<file path="src/rtl/fifo_pkt_reader.sv">
// Packet reader for a first-word-fall-through FIFO: strips the length header and
// forwards the payload words through a 2-entry output buffer with valid/ready.
module fifo_pkt_reader #(
  parameter int DATA_WIDTH = 32,
  parameter int LEN_WIDTH  = 16
) (
  input  logic                  clk,
  input  logic                  rst,
  input  logic                  empty,
  input  logic [DATA_WIDTH-1:0] rdata,
  output logic                  ren,
  output logic                  m_valid,
  input  logic                  m_ready,
  output logic [DATA_WIDTH-1:0] m_data,
  output logic                  m_last,
  output logic                  busy,
  output logic                  zero_len,
  output logic [31:0]           pkt_cnt
);

  typedef enum logic {S_HDR, S_PAY} state_t;

  localparam logic [LEN_WIDTH-1:0] LEN_ONE = LEN_WIDTH'(1);

  state_t                state;
  logic [LEN_WIDTH-1:0]  rem;
  logic [LEN_WIDTH-1:0]  hdr_len;
  logic [DATA_WIDTH-1:0] buf_data [2];
  logic                  buf_last [2];
  logic [1:0]            occ;
  logic                  hdr_pop;
  logic                  push;
  logic                  pop;

  assign hdr_len = rdata[LEN_WIDTH-1:0];

  // NOTE: every variable written in always_comb gets a default first, so no latch is inferred.
  always_comb begin
    ren = 1'b0;
    if (!rst) begin
      if (state == S_HDR) ren = !empty;
      else                ren = !empty && (occ != 2'd2);
    end
  end

  assign hdr_pop = ren && (state == S_HDR);
  assign push    = ren && (state == S_PAY);
  assign pop     = (occ != 2'd0) && m_ready;

  assign m_valid = (occ != 2'd0);
  assign m_data  = buf_data[0];
  assign m_last  = buf_last[0];
  assign busy    = (state == S_PAY);

  // NOTE: sequential state uses non-blocking assignments only, so every register
  // samples the pre-edge value of its neighbours.
  always_ff @(posedge clk) begin
    if (rst) begin
      state    <= S_HDR;
      rem      <= '0;
      occ      <= 2'd0;
      zero_len <= 1'b0;
      pkt_cnt  <= 32'd0;
      // NOTE: the two buffer entries are plain registers, cleared so m_data/m_last read 0 out of reset.
      buf_data[0] <= '0;
      buf_data[1] <= '0;
      buf_last[0] <= 1'b0;
      buf_last[1] <= 1'b0;
    end else begin
      zero_len <= 1'b0;

      case (state)
        S_HDR: begin
          if (hdr_pop) begin
            rem <= hdr_len;
            if (hdr_len == '0) zero_len <= 1'b1;
            else               state    <= S_PAY;
          end
        end
        S_PAY: begin
          if (push) begin
            rem <= rem - LEN_ONE;
            if (rem == LEN_ONE) state <= S_HDR;
          end
        end
        default: state <= S_HDR;
      endcase

      if (pop && buf_last[0]) pkt_cnt <= pkt_cnt + 32'd1;

      // Entry 0 is always the head; push is blocked at occ==2, so push+pop implies occ==1.
      case ({push, pop})
        2'b10: begin
          buf_data[occ[0]] <= rdata;
          buf_last[occ[0]] <= (rem == LEN_ONE);
          occ              <= occ + 2'd1;
        end
        2'b01: begin
          buf_data[0] <= buf_data[1];
          buf_last[0] <= buf_last[1];
          occ         <= occ - 2'd1;
        end
        2'b11: begin
          buf_data[0] <= rdata;
          buf_last[0] <= (rem == LEN_ONE);
        end
        default: ;
      endcase
    end
  end

endmodule

</file>
<file path="config.mk">
export PLATFORM = ihp-sg13g2
export DESIGN_NAME = fifo_pkt_reader
export DESIGN_NICKNAME = d
export VERILOG_FILES = /design/src/rtl/fifo_pkt_reader.sv
export SDC_FILE = /design/constraint.sdc
export NUM_CORES = 1
export LEC_CHECK = 0
export ABC_AREA = 1
export BUFFER_PORTS_ARGS = -buffer_cell sg13g2_buf_4
export CORE_MARGIN = 20
export CORE_UTILIZATION = 49
export CTS_CLUSTER_DIAMETER = 120
export DETAILED_ROUTE_END_ITERATION = 8
export GPL_TIMING_DRIVEN = 0
export PLACE_DENSITY = 0.71
export SETUP_SLACK_MARGIN = 0.4
export SYNTH_ARGS = -nofsm -noshare
export SYNTH_HDL_FRONTEND = slang
export SYNTH_SLANG_ARGS = --single-unit
</file>
<file path="constraint.sdc">
create_clock -name clk -period 1.83 [get_ports clk]
set_clock_uncertainty 0.1 [all_clocks]
set_input_delay 0 -clock clk [delete_from_list [all_inputs] [get_ports clk]]
set_output_delay 0 -clock clk [all_outputs]
set_load 0.02 [all_outputs]
</file>
==> results.py, run 1 <==
metrics = {
    "outcome": {
        "status": "finished with violations",
        "violations": "fanout limit",
    },
    "routing": {
        "first_pass_iters": 5,
        "drc": 0,
        "wl_per_cell_um": 22.7,
        "ant_nets": 0,
        "avgViaCountPerCell": 5.34,
        "wirelength_um": 26100,
        "vias": 6138,
        "drt_iter0_markers": 329,
    },
    "clock_tree": {
        "clockBufferDepth": 3,
        "path_clk_slew_ns": 0.02,
        "htreeDepth": 5,
        "cts_buffers": 49,
        "cts.sinks": 118,
        "cts_tree": "done",
        "clock_latency_ns": 0.37,
        "cts_root_buffer": "buf_8",
    },
    "power_and_ir_drop": {
        "power_density_mw_per_mm2": 478,
        "power.share.sequential_pct": 45.6,
        "combPwrFrac_pct": 9.2,
        "p_leak_uw": 0.390,
        "power_uw": 8070,
        "vdd_ir_drop_max_v": 0.0193,
        "switching_share_pct": 18.1,
        "p_int_uw": 6610,
        "switchingPower_uw": 1460,
        "clkPwrFrac_pct": 45.3,
    },
    "timing": {
        "post-route-period-util_pct": 85.3,
        "hold_violations": 0,
        "fin_hold_ws_ns": 0.0694,
        "tns_ns": 0,
        "fmax_mhz": 641,
        "layout_min_cycle_time_ns": 1.56,
        "setup_viol": 0,
        "tightest_slew_ns": 0.226,
        "rsz0062_at_grt": "true",
        "drv_slew": 0,
        "drv_fanout": 1,
        "slew_headroom_pct": 91.0,
    },
    "final_layout": {
        "layout_commonest_cell": "nand2_1",
        "drive_gt1_share_pct": 25.1,
        "antenna-diode-count": 0,
        "syn_to_final_growth_pct": 61.3,
        "fin_cells": 1150,
        "mostFrequentLayoutCells": "nand2_1 (133), o21ai_1 (121), inv_1 (118), tiehi (118), buf_4 (112)",
        "fillers": 722,
        "multi_input_area_mm2": 0.00400,
        "seq_area_mm2": 0.00581,
        "final_util_pct": 82.8,
        "layout.nets": 1177,
    },
    "yosys": {
        "synth_top_area_cell": "dfrbpq_1",
        "synth_area_leaders": "dfrbpq_1 (55%), o21ai_1 (10%), nand2_1 (10%)",
        "synth_cell_type_count": 24,
        "ys_warn_count": 1,
        "postSynthCellCount": 716,
        "post_synth.cell_area_avg_um2": 14.6,
        "yosysSeqAreaShare_pct": 55.2,
        "ys_seq_elements": 118,
        "syn_area_mm2": 0.0105,
        "yosysTopAreaCellShare_pct": 55.2,
    },
    "min_path": {
        "min_from": "empty",
        "hold_class": "in -> reg",
    },
    "worst_setup_path": {
        "end_kind": "flip-flop",
        "path_class": "reg -> reg",
        "arrival_ns": 1.69,
        "critical_path_required_ns": 1.96,
        "rr_startpoint": "occ[0]",
        "path_max_fanout": 8,
        "critPathLaunchType": "flip-flop",
        "setup.worst_path.start": "occ[0]",
    },
    "floorplan": {
        "dieArea_mm2": 0.0347,
        "start_util_pct": 51.4,
        "io_pins": 105,
        "die_x_um": 186,
        "row_count": 37,
        "fp.dieH_um": 186,
        "taps": 0,
        "core_mm2": 0.0204,
    },
    "run": {
        "cap_viol_max_count": 0,
    },
    "grt": {
        "grt_usage_pct": 9.95,
        "first_global_vias": 6263,
        "grt_max_degree": 17,
        "grt_pass1_wl_um": 40000,
        "antenna_found_initial": 0,
        "gr-total-overflow": 0,
    },
    "placement": {
        "port_buffers": 103,
        "placedCellCount": 966,
        "dp_hpwl_um": 17200,
        "place.gp.congestion": 0.516,
    },
}
kinds of logic (layout without fill, tap and decap cells):
| group | after synthesis | count (layout) | synth area share, % |
|---|---|---|---|
| compound gates | 158 | 158 | 13.9 |
| simple gates | 291 | 291 | 22.4 |
| flops | 118 | 118 | 55.2 |
| other cells | 1 | 118 | 0.0693 |
| buf+inv | 148 | 465 | 8.43 |
per-stage QoR:
stage,setup slack [ns],cell area [µm²]
after global placement,0.0374,12900
after detailed placement,-0.165,13100
after floorplan,0.331,11400
after global routing,0.158,16900
final,0.270,16900
after CTS,0.276,16500
state kept, by name, indices dropped and copies added, names as in the netlist:
register / cells
rem: 16
buf_last: 2
pkt_cnt: 32
buf_data: 64
busy: 1
zero_len: 1
occ: 2
metal layers:
metal / vias to the layer above / GRT usage [%] / wire length [µm]
Metal3: 248 / 14.7 / 10700
Metal5: - / 0 / 0
Metal2: 2764 / 25.8 / 13800
Metal4: 0 / 0.562 / 1660
Metal1: 3126 / - / -
critical path: stages, from the launching register on:
cell	delay, ns
dfrbpq_2	0.18
buf_2	0.09
inv_4	0.05
nand3_1	0.11
nand2_2	0.06
inv_2	0.04
nand2_2	0.06
nor2_2	0.06
buf_1	0.10
a21oi_2	0.12
nand2_2	0.08
buf_4	0.11
buf_8	0.08
buf_4	0.09
o21ai_1	0.10
cell usage after synthesis:
master / number
and2_1: 3
nand3_1: 16
nor2_2: 5
nand3b_1: 2
nand2_1: 150
nand4_1: 5
inv_2: 1
a21o_1: 1
nand2b_1: 8
buf_1: 22
a221oi_1: 3
inv_1: 115
dfrbpq_1: 118
nor2b_1: 12
nor3_2: 4
a22oi_1: 2
a21oi_1: 31
buf_2: 10
nor2b_2: 2
nor4_1: 7
nor2_1: 50
nor3_1: 27
o21ai_1: 121
tiehi: 1
area by class of cell:
| class | count | share of cell area [%] |
|---|---|---|
| repair buffers | 257 | 20.5 |
| inverters | 116 | 3.88 |
| tie cells | 118 | 5.07 |
| flip-flops and latches | 118 | 34.4 |
| plain buffers | 32 | 3.24 |
| clock buffers | 50 | 8.94 |
| clock inverters | 10 | 0.322 |
| multi-input cells | 449 | 23.7 |
power groups by stage:
stage | logic [µW] | registers (µW) | clock network (µW)
after floorplan | 256 | 3730 | 0
after global placement | 502 | 3700 | 0
after detailed placement | 529 | 3700 | 0
after CTS | 695 | 3680 | 3660
after global routing | 800 | 3690 | 3830
final | 739 | 3680 | 3650
repair_timing:
item | CTS | global route
hold endpoints to repair | 91 | 0
gates cloned | 0 | 0
gates resized for setup | 108 | 53
pin swaps | 27 | 30
setup buffers | 63 | 22
setup endpoints to repair | 90 | 101
hold buffers | 39 | 0
worst paths after layout:
kind	end	slack, ns	cells past startpoint
worst max-delay path	buf_data[0][18]	0.27	14
worst max register to register	buf_data[0][18]	0.27	14
worst min register to register	buf_data[0][26]	0.20	2
worst min-delay path	zero_len	0.07	3
(Power assumes the default switching activity.)
==> inputs of run 2 (changes only) <==
--- a/config.mk
+++ b/config.mk
@@ -8,11 +8,11 @@
 export ABC_AREA = 1
 export BUFFER_PORTS_ARGS = -buffer_cell sg13g2_buf_4
 export CORE_MARGIN = 20
-export CORE_UTILIZATION = 49
+export CORE_UTILIZATION = 51
 export CTS_CLUSTER_DIAMETER = 120
 export DETAILED_ROUTE_END_ITERATION = 8
 export GPL_TIMING_DRIVEN = 0
-export PLACE_DENSITY = 0.71
+export PLACE_DENSITY = 0.73
 export SETUP_SLACK_MARGIN = 0.4
 export SYNTH_ARGS = -nofsm -noshare
 export SYNTH_HDL_FRONTEND = slang
==> constraint.sdc (replaced) <==
create_clock -name clk -period 1.83 [get_ports clk]
set_clock_uncertainty 0.1 [all_clocks]
set_input_delay 0 -clock clk [delete_from_list [all_inputs] [get_ports clk]]
set_output_delay 0 -clock clk [all_outputs]
set_load 0.01 [all_outputs]
==> run 2 against run 1 <==
The run still ends with fanout limit unresolved. Non-clock buffer count increased by 24. Register-to-register slack lost 0.15 ns. Global-route usage increased by 0.65 points. Cell area up 5.2%. Sequential cell count unchanged. Clock power is 2% higher. Count of clock-buffer cells in the layout unchanged. Setup slack worse by 0.15 ns. Critical path depth rose by 1. Critical endpoint is now buf_data[1][13]. Largest cell class unchanged.
==> results.py, run 2 (same netlist as run 1, synthesis figures left out) <==
metrics = {
    "worst_setup_path": {
        "cp_slowest_stage_delay_ns": 0.19,
        "cp.buffers_inverters": 9,
        "rr_startpoint": "busy",
        "crit_chain": "buf_8 > buf_16 > nand3_1 > nand2_2 > inv_2 > nand2_2 > buf_8 > nor2_2 > inv_2 > o21ai_1 > buf_4 > buf_8 > buf_16 > buf_16 > o21ai_1",
        "r2r_cells": 15,
        "arrival_ns": 1.85,
        "end_kind": "flip-flop",
        "critical_path_required_ns": 1.97,
        "path_max_fanout": 8,
        "path_class": "reg -> reg",
        "crit_family": "buffers and inverters",
        "worstReg2RegEnd": "buf_data[1][13]",
        "slowest_stage": "dfrbpq_2",
        "critPathLaunchType": "flip-flop",
        "r2r_slack_ns": 0.12,
    },
    "routing": {
        "dr_wl_metal3_um": 12900,
        "avgViaCountPerCell": 5.99,
        "vias": 7036,
        "wl_metal2_um": 17600,
        "drt_iter0_markers": 651,
        "first_pass_iters": 5,
        "wirelength_um": 34100,
        "wl_per_cell_um": 29.0,
        "dr_wl_metal4_um": 3520,
        "ant_nets": 0,
        "top_layer_used": "Metal5",
        "drc": 0,
    },
    "floorplan": {
        "start_util_pct": 52.4,
        "io_pins": 105,
        "core_mm2": 0.0200,
        "fp.dieH_um": 183,
        "die_x_um": 183,
        "taps": 0,
        "dieArea_mm2": 0.0336,
        "row_count": 37,
    },
    "final_layout": {
        "largest_reg_flops": 64,
        "largest-register": "buf_data",
        "mostFrequentLayoutCells": "o21ai_1 (121), nand2_1 (120), tiehi (118)",
        "layout_commonest_cell": "o21ai_1",
        "fin_area_mm2": 0.0178,
        "final_util_pct": 88.9,
        "syn_to_final_growth_pct": 69.8,
        "drive_gt1_share_pct": 30.0,
        "antenna-diode-count": 0,
        "reg_top3": "buf_data (64), pkt_cnt (32), rem (16)",
        "layout.nets": 1201,
    },
    "run": {
        "cap_viol_max_count": 0,
    },
    "timing": {
        "layout_min_cycle_time_ns": 1.71,
        "fin_ws_ns": 0.116,
        "setup_viol": 0,
        "slew_headroom_pct": 88.9,
        "drv_fanout": 1,
        "tns_ns": 0,
        "drv_slew": 0,
        "post-route-period-util_pct": 93.7,
        "tightest_slew_ns": 0.279,
        "rsz0062_at_grt": "true",
        "hold_violations": 0,
        "fmax_mhz": 583,
    },
    "clock_tree": {
        "cts_root_buffer": "buf_8",
        "clock_latency_ns": 0.37,
        "cts.sinks": 118,
        "cts_buffers": 49,
        "path_clk_slew_ns": 0.03,
        "htreeDepth": 5,
        "clockBufferDepth": 3,
        "cts_tree": "done",
    },
    "power_and_ir_drop": {
        "power_uw": 8320,
        "vdd_ir_drop_max_v": 0.00991,
        "p_leak_uw": 0.355,
        "power_density_mw_per_mm2": 467,
    },
    "outcome": {
        "violations": "fanout limit",
        "status": "finished with violations",
    },
    "grt": {
        "grt_pass1_wl_um": 40800,
        "antenna_found_initial": 0,
        "grt_max_degree": 17,
        "grt_usage_pct": 10.6,
        "first_global_vias": 6074,
        "gr-total-overflow": 0,
    },
    "min_path": {
        "hold_depth": 3,
        "min_from": "empty",
        "min_to": "zero_len",
        "hold_class": "in -> reg",
    },
    "placement": {
        "port_buffers": 103,
        "placed_cell_area_mm2": 0.0131,
        "place.gp.congestion": 0.518,
        "pre_cts_slack_ns": -0.219,
        "dp_hpwl_um": 17200,
    },
}
-- run 2: changes by cell type in the layout (fill, tap and decap cells not counted), moves of 9 or more --
cell	change
buf_2	+18
buf_16	+13
nand2_1	-13
nand2_2	+13
nor3_1	-9
nor3_2	+9
-- run 2: worst register-to-register path, stage by stage (launching register included) --
cell      delay, ns
dfrbpq_2       0.19
buf_8          0.08
buf_16         0.07
nand3_1        0.06
nand2_2        0.08
inv_2          0.05
nand2_2        0.09
buf_8          0.10
nor2_2         0.12
inv_2          0.08
o21ai_1        0.13
buf_4          0.16
buf_8          0.09
buf_16         0.07
buf_16         0.07
o21ai_1        0.06
-- run 2: area by class of cell --
type	instances	area [µm²]
Buffer	32	744
Clock buffer	50	1510
Clock inverter	10	54.4
Fill cell	515	2220
Inverter	116	680
Multi-Input combinational cell	449	4170
Sequential cell	118	5800
Tie cell	118	856
Timing Repair Buffer	281	3970
-- run 2: what timing repair did --
| action | CTS | global route |
|---|---|---|
| endpoints found under the setup margin | 88 | 107 |
| setup buffers | 70 | 43 |
| pin swaps | 24 | 58 |
| gates cloned | 0 | 0 |
| hold endpoints to repair | 89 | 0 |
| hold buffers | 35 | 0 |
| gates resized for setup | 93 | 157 |
-- run 2: routing by layer --
metal | vias up | global-route usage [%]
Metal5 | - | 0
Metal1 | 3193 | -
Metal3 | 501 | 15.3
Metal4 | 11 | 0.753
Metal2 | 3331 | 28.0
-- run 2: how the worst max path moves through the flow --
stage                startpoint  cells past startpoint         endpoint
finish                     busy                     15  buf_data[1][13]
global route             occ[0]                     17       pkt_cnt[0]
CTS                 buf_last[0]                      9      pkt_cnt[23]
detailed placement         busy                     15  buf_data[1][22]
global placement         occ[0]                      8      pkt_cnt[21]
floorplan           buf_last[0]                      8      pkt_cnt[21]
-- run 2: power by group --
part / switching, µW / internal [µW]
clock: 1130 / 2610
combinational: 438 / 455
sequential: 48.7 / 3640
total: 1610 / 6700
-- run 2: metrics by stage --
stage / std cells / hold slack, ns
2_1_floorplan: 833 / -0.0386
3_3_place_gp: 936 / 0.0532
3_5_place_dp: 966 / 0.0588
4_1_cts: 1131 / 0.0541
5_1_grt: 1174 / 0.0447
6_report: 1174 / 0.0705
==> inputs of run 3 (changes only) <==
--- a/config.mk
+++ b/config.mk
@@ -6,6 +6,7 @@
 export NUM_CORES = 1
 export LEC_CHECK = 0
 export ABC_AREA = 1
+export ABC_CLOCK_PERIOD_IN_PS = 1830
 export BUFFER_PORTS_ARGS = -buffer_cell sg13g2_buf_4
 export CORE_MARGIN = 20
 export CORE_UTILIZATION = 51
@@ -13,6 +14,7 @@
 export DETAILED_ROUTE_END_ITERATION = 8
 export GPL_TIMING_DRIVEN = 0
 export PLACE_DENSITY = 0.73
+export REMOVE_ABC_BUFFERS = 1
 export SETUP_SLACK_MARGIN = 0.4
 export SYNTH_ARGS = -nofsm -noshare
 export SYNTH_HDL_FRONTEND = slang
==> run 3 against run 2 <==
The run still ends with fanout limit unresolved. Count of clock-buffer cells in the layout decreased by 1. Critical path type unchanged. Hold slack worse by 0.015 ns. Total power fell by 2.3%. Cell count shrank 3.1%. Non-clock buffer count is 35 lower. Fmax shrank 5.9%. Largest cell class unchanged. Largest power group is now sequential cells. Sequential share of layout area rose by 1.4 points. Combinational power is 14% lower. Cell area fell by 4.1%.
==> results.py, run 3 (same netlist as run 1, synthesis figures left out) <==
metrics = {
    "timing": {
        "drv_slew": 0,
        "setup_viol": 0,
        "tns_ns": 0,
        "layout_min_cycle_time_ns": 1.82,
        "fin_hold_ws_ns": 0.0557,
        "slew_headroom_pct": 90.0,
        "hold_violations": 0,
        "drv_fanout": 1,
        "fmax_mhz": 549,
        "post-route-period-util_pct": 99.5,
        "rsz0062_at_grt": "true",
        "fin_ws_ns": 0.00965,
        "tightest_slew_ns": 0.250,
    },
    "grt": {
        "grt_use_metal3_pct": 15.0,
        "gr-total-overflow": 0,
        "first_global_vias": 6241,
        "grt_max_degree": 17,
        "grtUsagemetal4_pct": 2.16,
        "antenna_found_initial": 0,
        "top_usage_layer": "Metal2",
        "grt_usage_pct": 11.3,
        "metal2_usage_pct": 30.0,
        "grt_pass1_wl_um": 43000,
    },
    "final_layout": {
        "multi_input_area_mm2": 0.00408,
        "drive_gt1_share_pct": 28.3,
        "seq_area_mm2": 0.00581,
        "largest_reg_flops": 64,
        "reg_top3": "buf_data (64), pkt_cnt (32), rem (16)",
        "syn_to_final_growth_pct": 62.8,
        "fillers": 633,
        "mostFrequentLayoutCells": "nand2_1 (130), o21ai_1 (121), tiehi (118)",
        "layout_commonest_cell": "nand2_1",
        "layout.nets": 1166,
        "largest-register": "buf_data",
        "antenna-diode-count": 0,
    },
    "clock_tree": {
        "cts.sinks": 118,
        "cts_tree": "done",
        "clock_latency_ns": 0.37,
        "cts_root_buffer": "buf_8",
        "clockBufferDepth": 3,
        "path_clk_slew_ns": 0.03,
        "cts_buffers": 49,
        "htreeDepth": 5,
    },
    "floorplan": {
        "dieArea_mm2": 0.0336,
        "taps": 0,
        "die_x_um": 183,
        "io_pins": 105,
        "start_util_pct": 52.4,
        "row_count": 37,
        "fp.dieH_um": 183,
        "core_mm2": 0.0200,
    },
    "worst_setup_path": {
        "critPathLaunchType": "flip-flop",
        "path_max_fanout": 3,
        "cp.buffers_inverters": 14,
        "path_class": "reg -> reg",
        "crit_chain": "buf_8 > buf_16 > nand3_1 > nand2_2 > buf_1 > buf_1 > buf_1 > buf_2 > buf_1 > buf_1 > buf_1 > buf_1 > buf_1 > buf_1 > buf_2 > buf_2 > o21ai_1 > a21oi_1",
        "crit_family": "buffers and inverters",
        "end_kind": "flip-flop",
        "slowest_stage": "dfrbpq_2",
        "critical_path_required_ns": 1.96,
        "cp_slowest_stage_delay_ns": 0.19,
        "crit_path_frequent_cell": "buf_1",
        "arrival_ns": 1.95,
    },
    "power_and_ir_drop": {
        "p_leak_uw": 0.371,
        "vdd_ir_drop_max_v": 0.00705,
        "power_density_mw_per_mm2": 476,
    },
    "routing": {
        "ant_nets": 0,
        "drt_iter0_markers": 492,
        "first_pass_iters": 5,
        "drc": 0,
        "avgViaCountPerCell": 5.71,
        "wirelength_um": 30300,
        "wl_per_cell_um": 26.6,
        "vias": 6495,
    },
    "outcome": {
        "violations": "fanout limit",
        "status": "finished with violations",
    },
    "placement": {
        "dp_hpwl_um": 17300,
        "port_buffers": 104,
        "place.gp.congestion": 0.513,
        "pre_cts_slack_ns": -0.786,
    },
    "min_path": {
        "hold_class": "in -> reg",
    },
    "run": {
        "cap_viol_max_count": 0,
    },
}
==> run 3: path summary, 6_finish.rpt <==
path / startpoint / end / slack [ns] / cells after the start
hold / removal: rst / rem[3] / 0.06 / 4
setup reg to reg: busy / rem[13] / 0.01 / 18
setup / recovery: busy / rem[13] / 0.01 / 18
hold reg to reg: buf_data[0][24] / buf_data[0][24] / 0.20 / 2
==> run 3: area by class of cell <==
class | count | share of cell area [%]
clock buffer | 49 | 8.81
clock inverter | 10 | 0.319
inverter | 116 | 3.94
multi-input combinational | 449 | 23.9
sequential | 118 | 34.0
tie | 118 | 5.02
timing repair buffer | 278 | 24.0
==> run 3: worst register-to-register path, stage delays in order (launching register included) <==
cell and delay, ns:
dfrbpq_2 0.19, buf_8 0.08, buf_16 0.06, nand3_1 0.11
nand2_2 0.05, buf_1 0.07, buf_1 0.06, buf_1 0.07
buf_2 0.07, buf_1 0.08, buf_1 0.07, buf_1 0.07
buf_1 0.08, buf_1 0.07, buf_1 0.06, buf_2 0.09
buf_2 0.09, o21ai_1 0.10, a21oi_1 0.11
==> run 3: power by group <==
group          internal, µW  total (µW)  switching (µW)
clock                  2600        3670            1060
combinational           380         768             387
sequential             3640        3690            48.4
==> run 3: layer usage <==
metal / wire length [µm] / part of all wire [%] / vias up
Metal3: 11300 / 37 / 386
Metal5: 9 / 0.030 / -
Metal2: 15900 / 53 / 2997
Metal1: - / - / 3106
Metal4: 3000 / 9.9 / 6
==> run 3: per-stage QoR <==
step | total power, µW | instance area, µm² | std cells | util, %
6_report | 8120 | 17100 | 1138 | 85.3
3_5_place_dp | 4200 | 13000 | 958 | 64.8
2_1_floorplan | 3940 | 11100 | 801 | -
3_3_place_gp | 4160 | 12600 | 905 | 62.9
4_1_cts | 8020 | 16600 | 1108 | 82.8
5_1_grt | 8330 | 17100 | 1138 | 85.3
==> run 3: timing repair <==
item                                    4_1_cts  5_1_grt
gates resized for setup                     163       69
pin swaps                                    31       47
hold buffers                                 39        0
setup buffers                                52       30
endpoints found under the hold margin        89        0
endpoints found under the setup margin      101      110
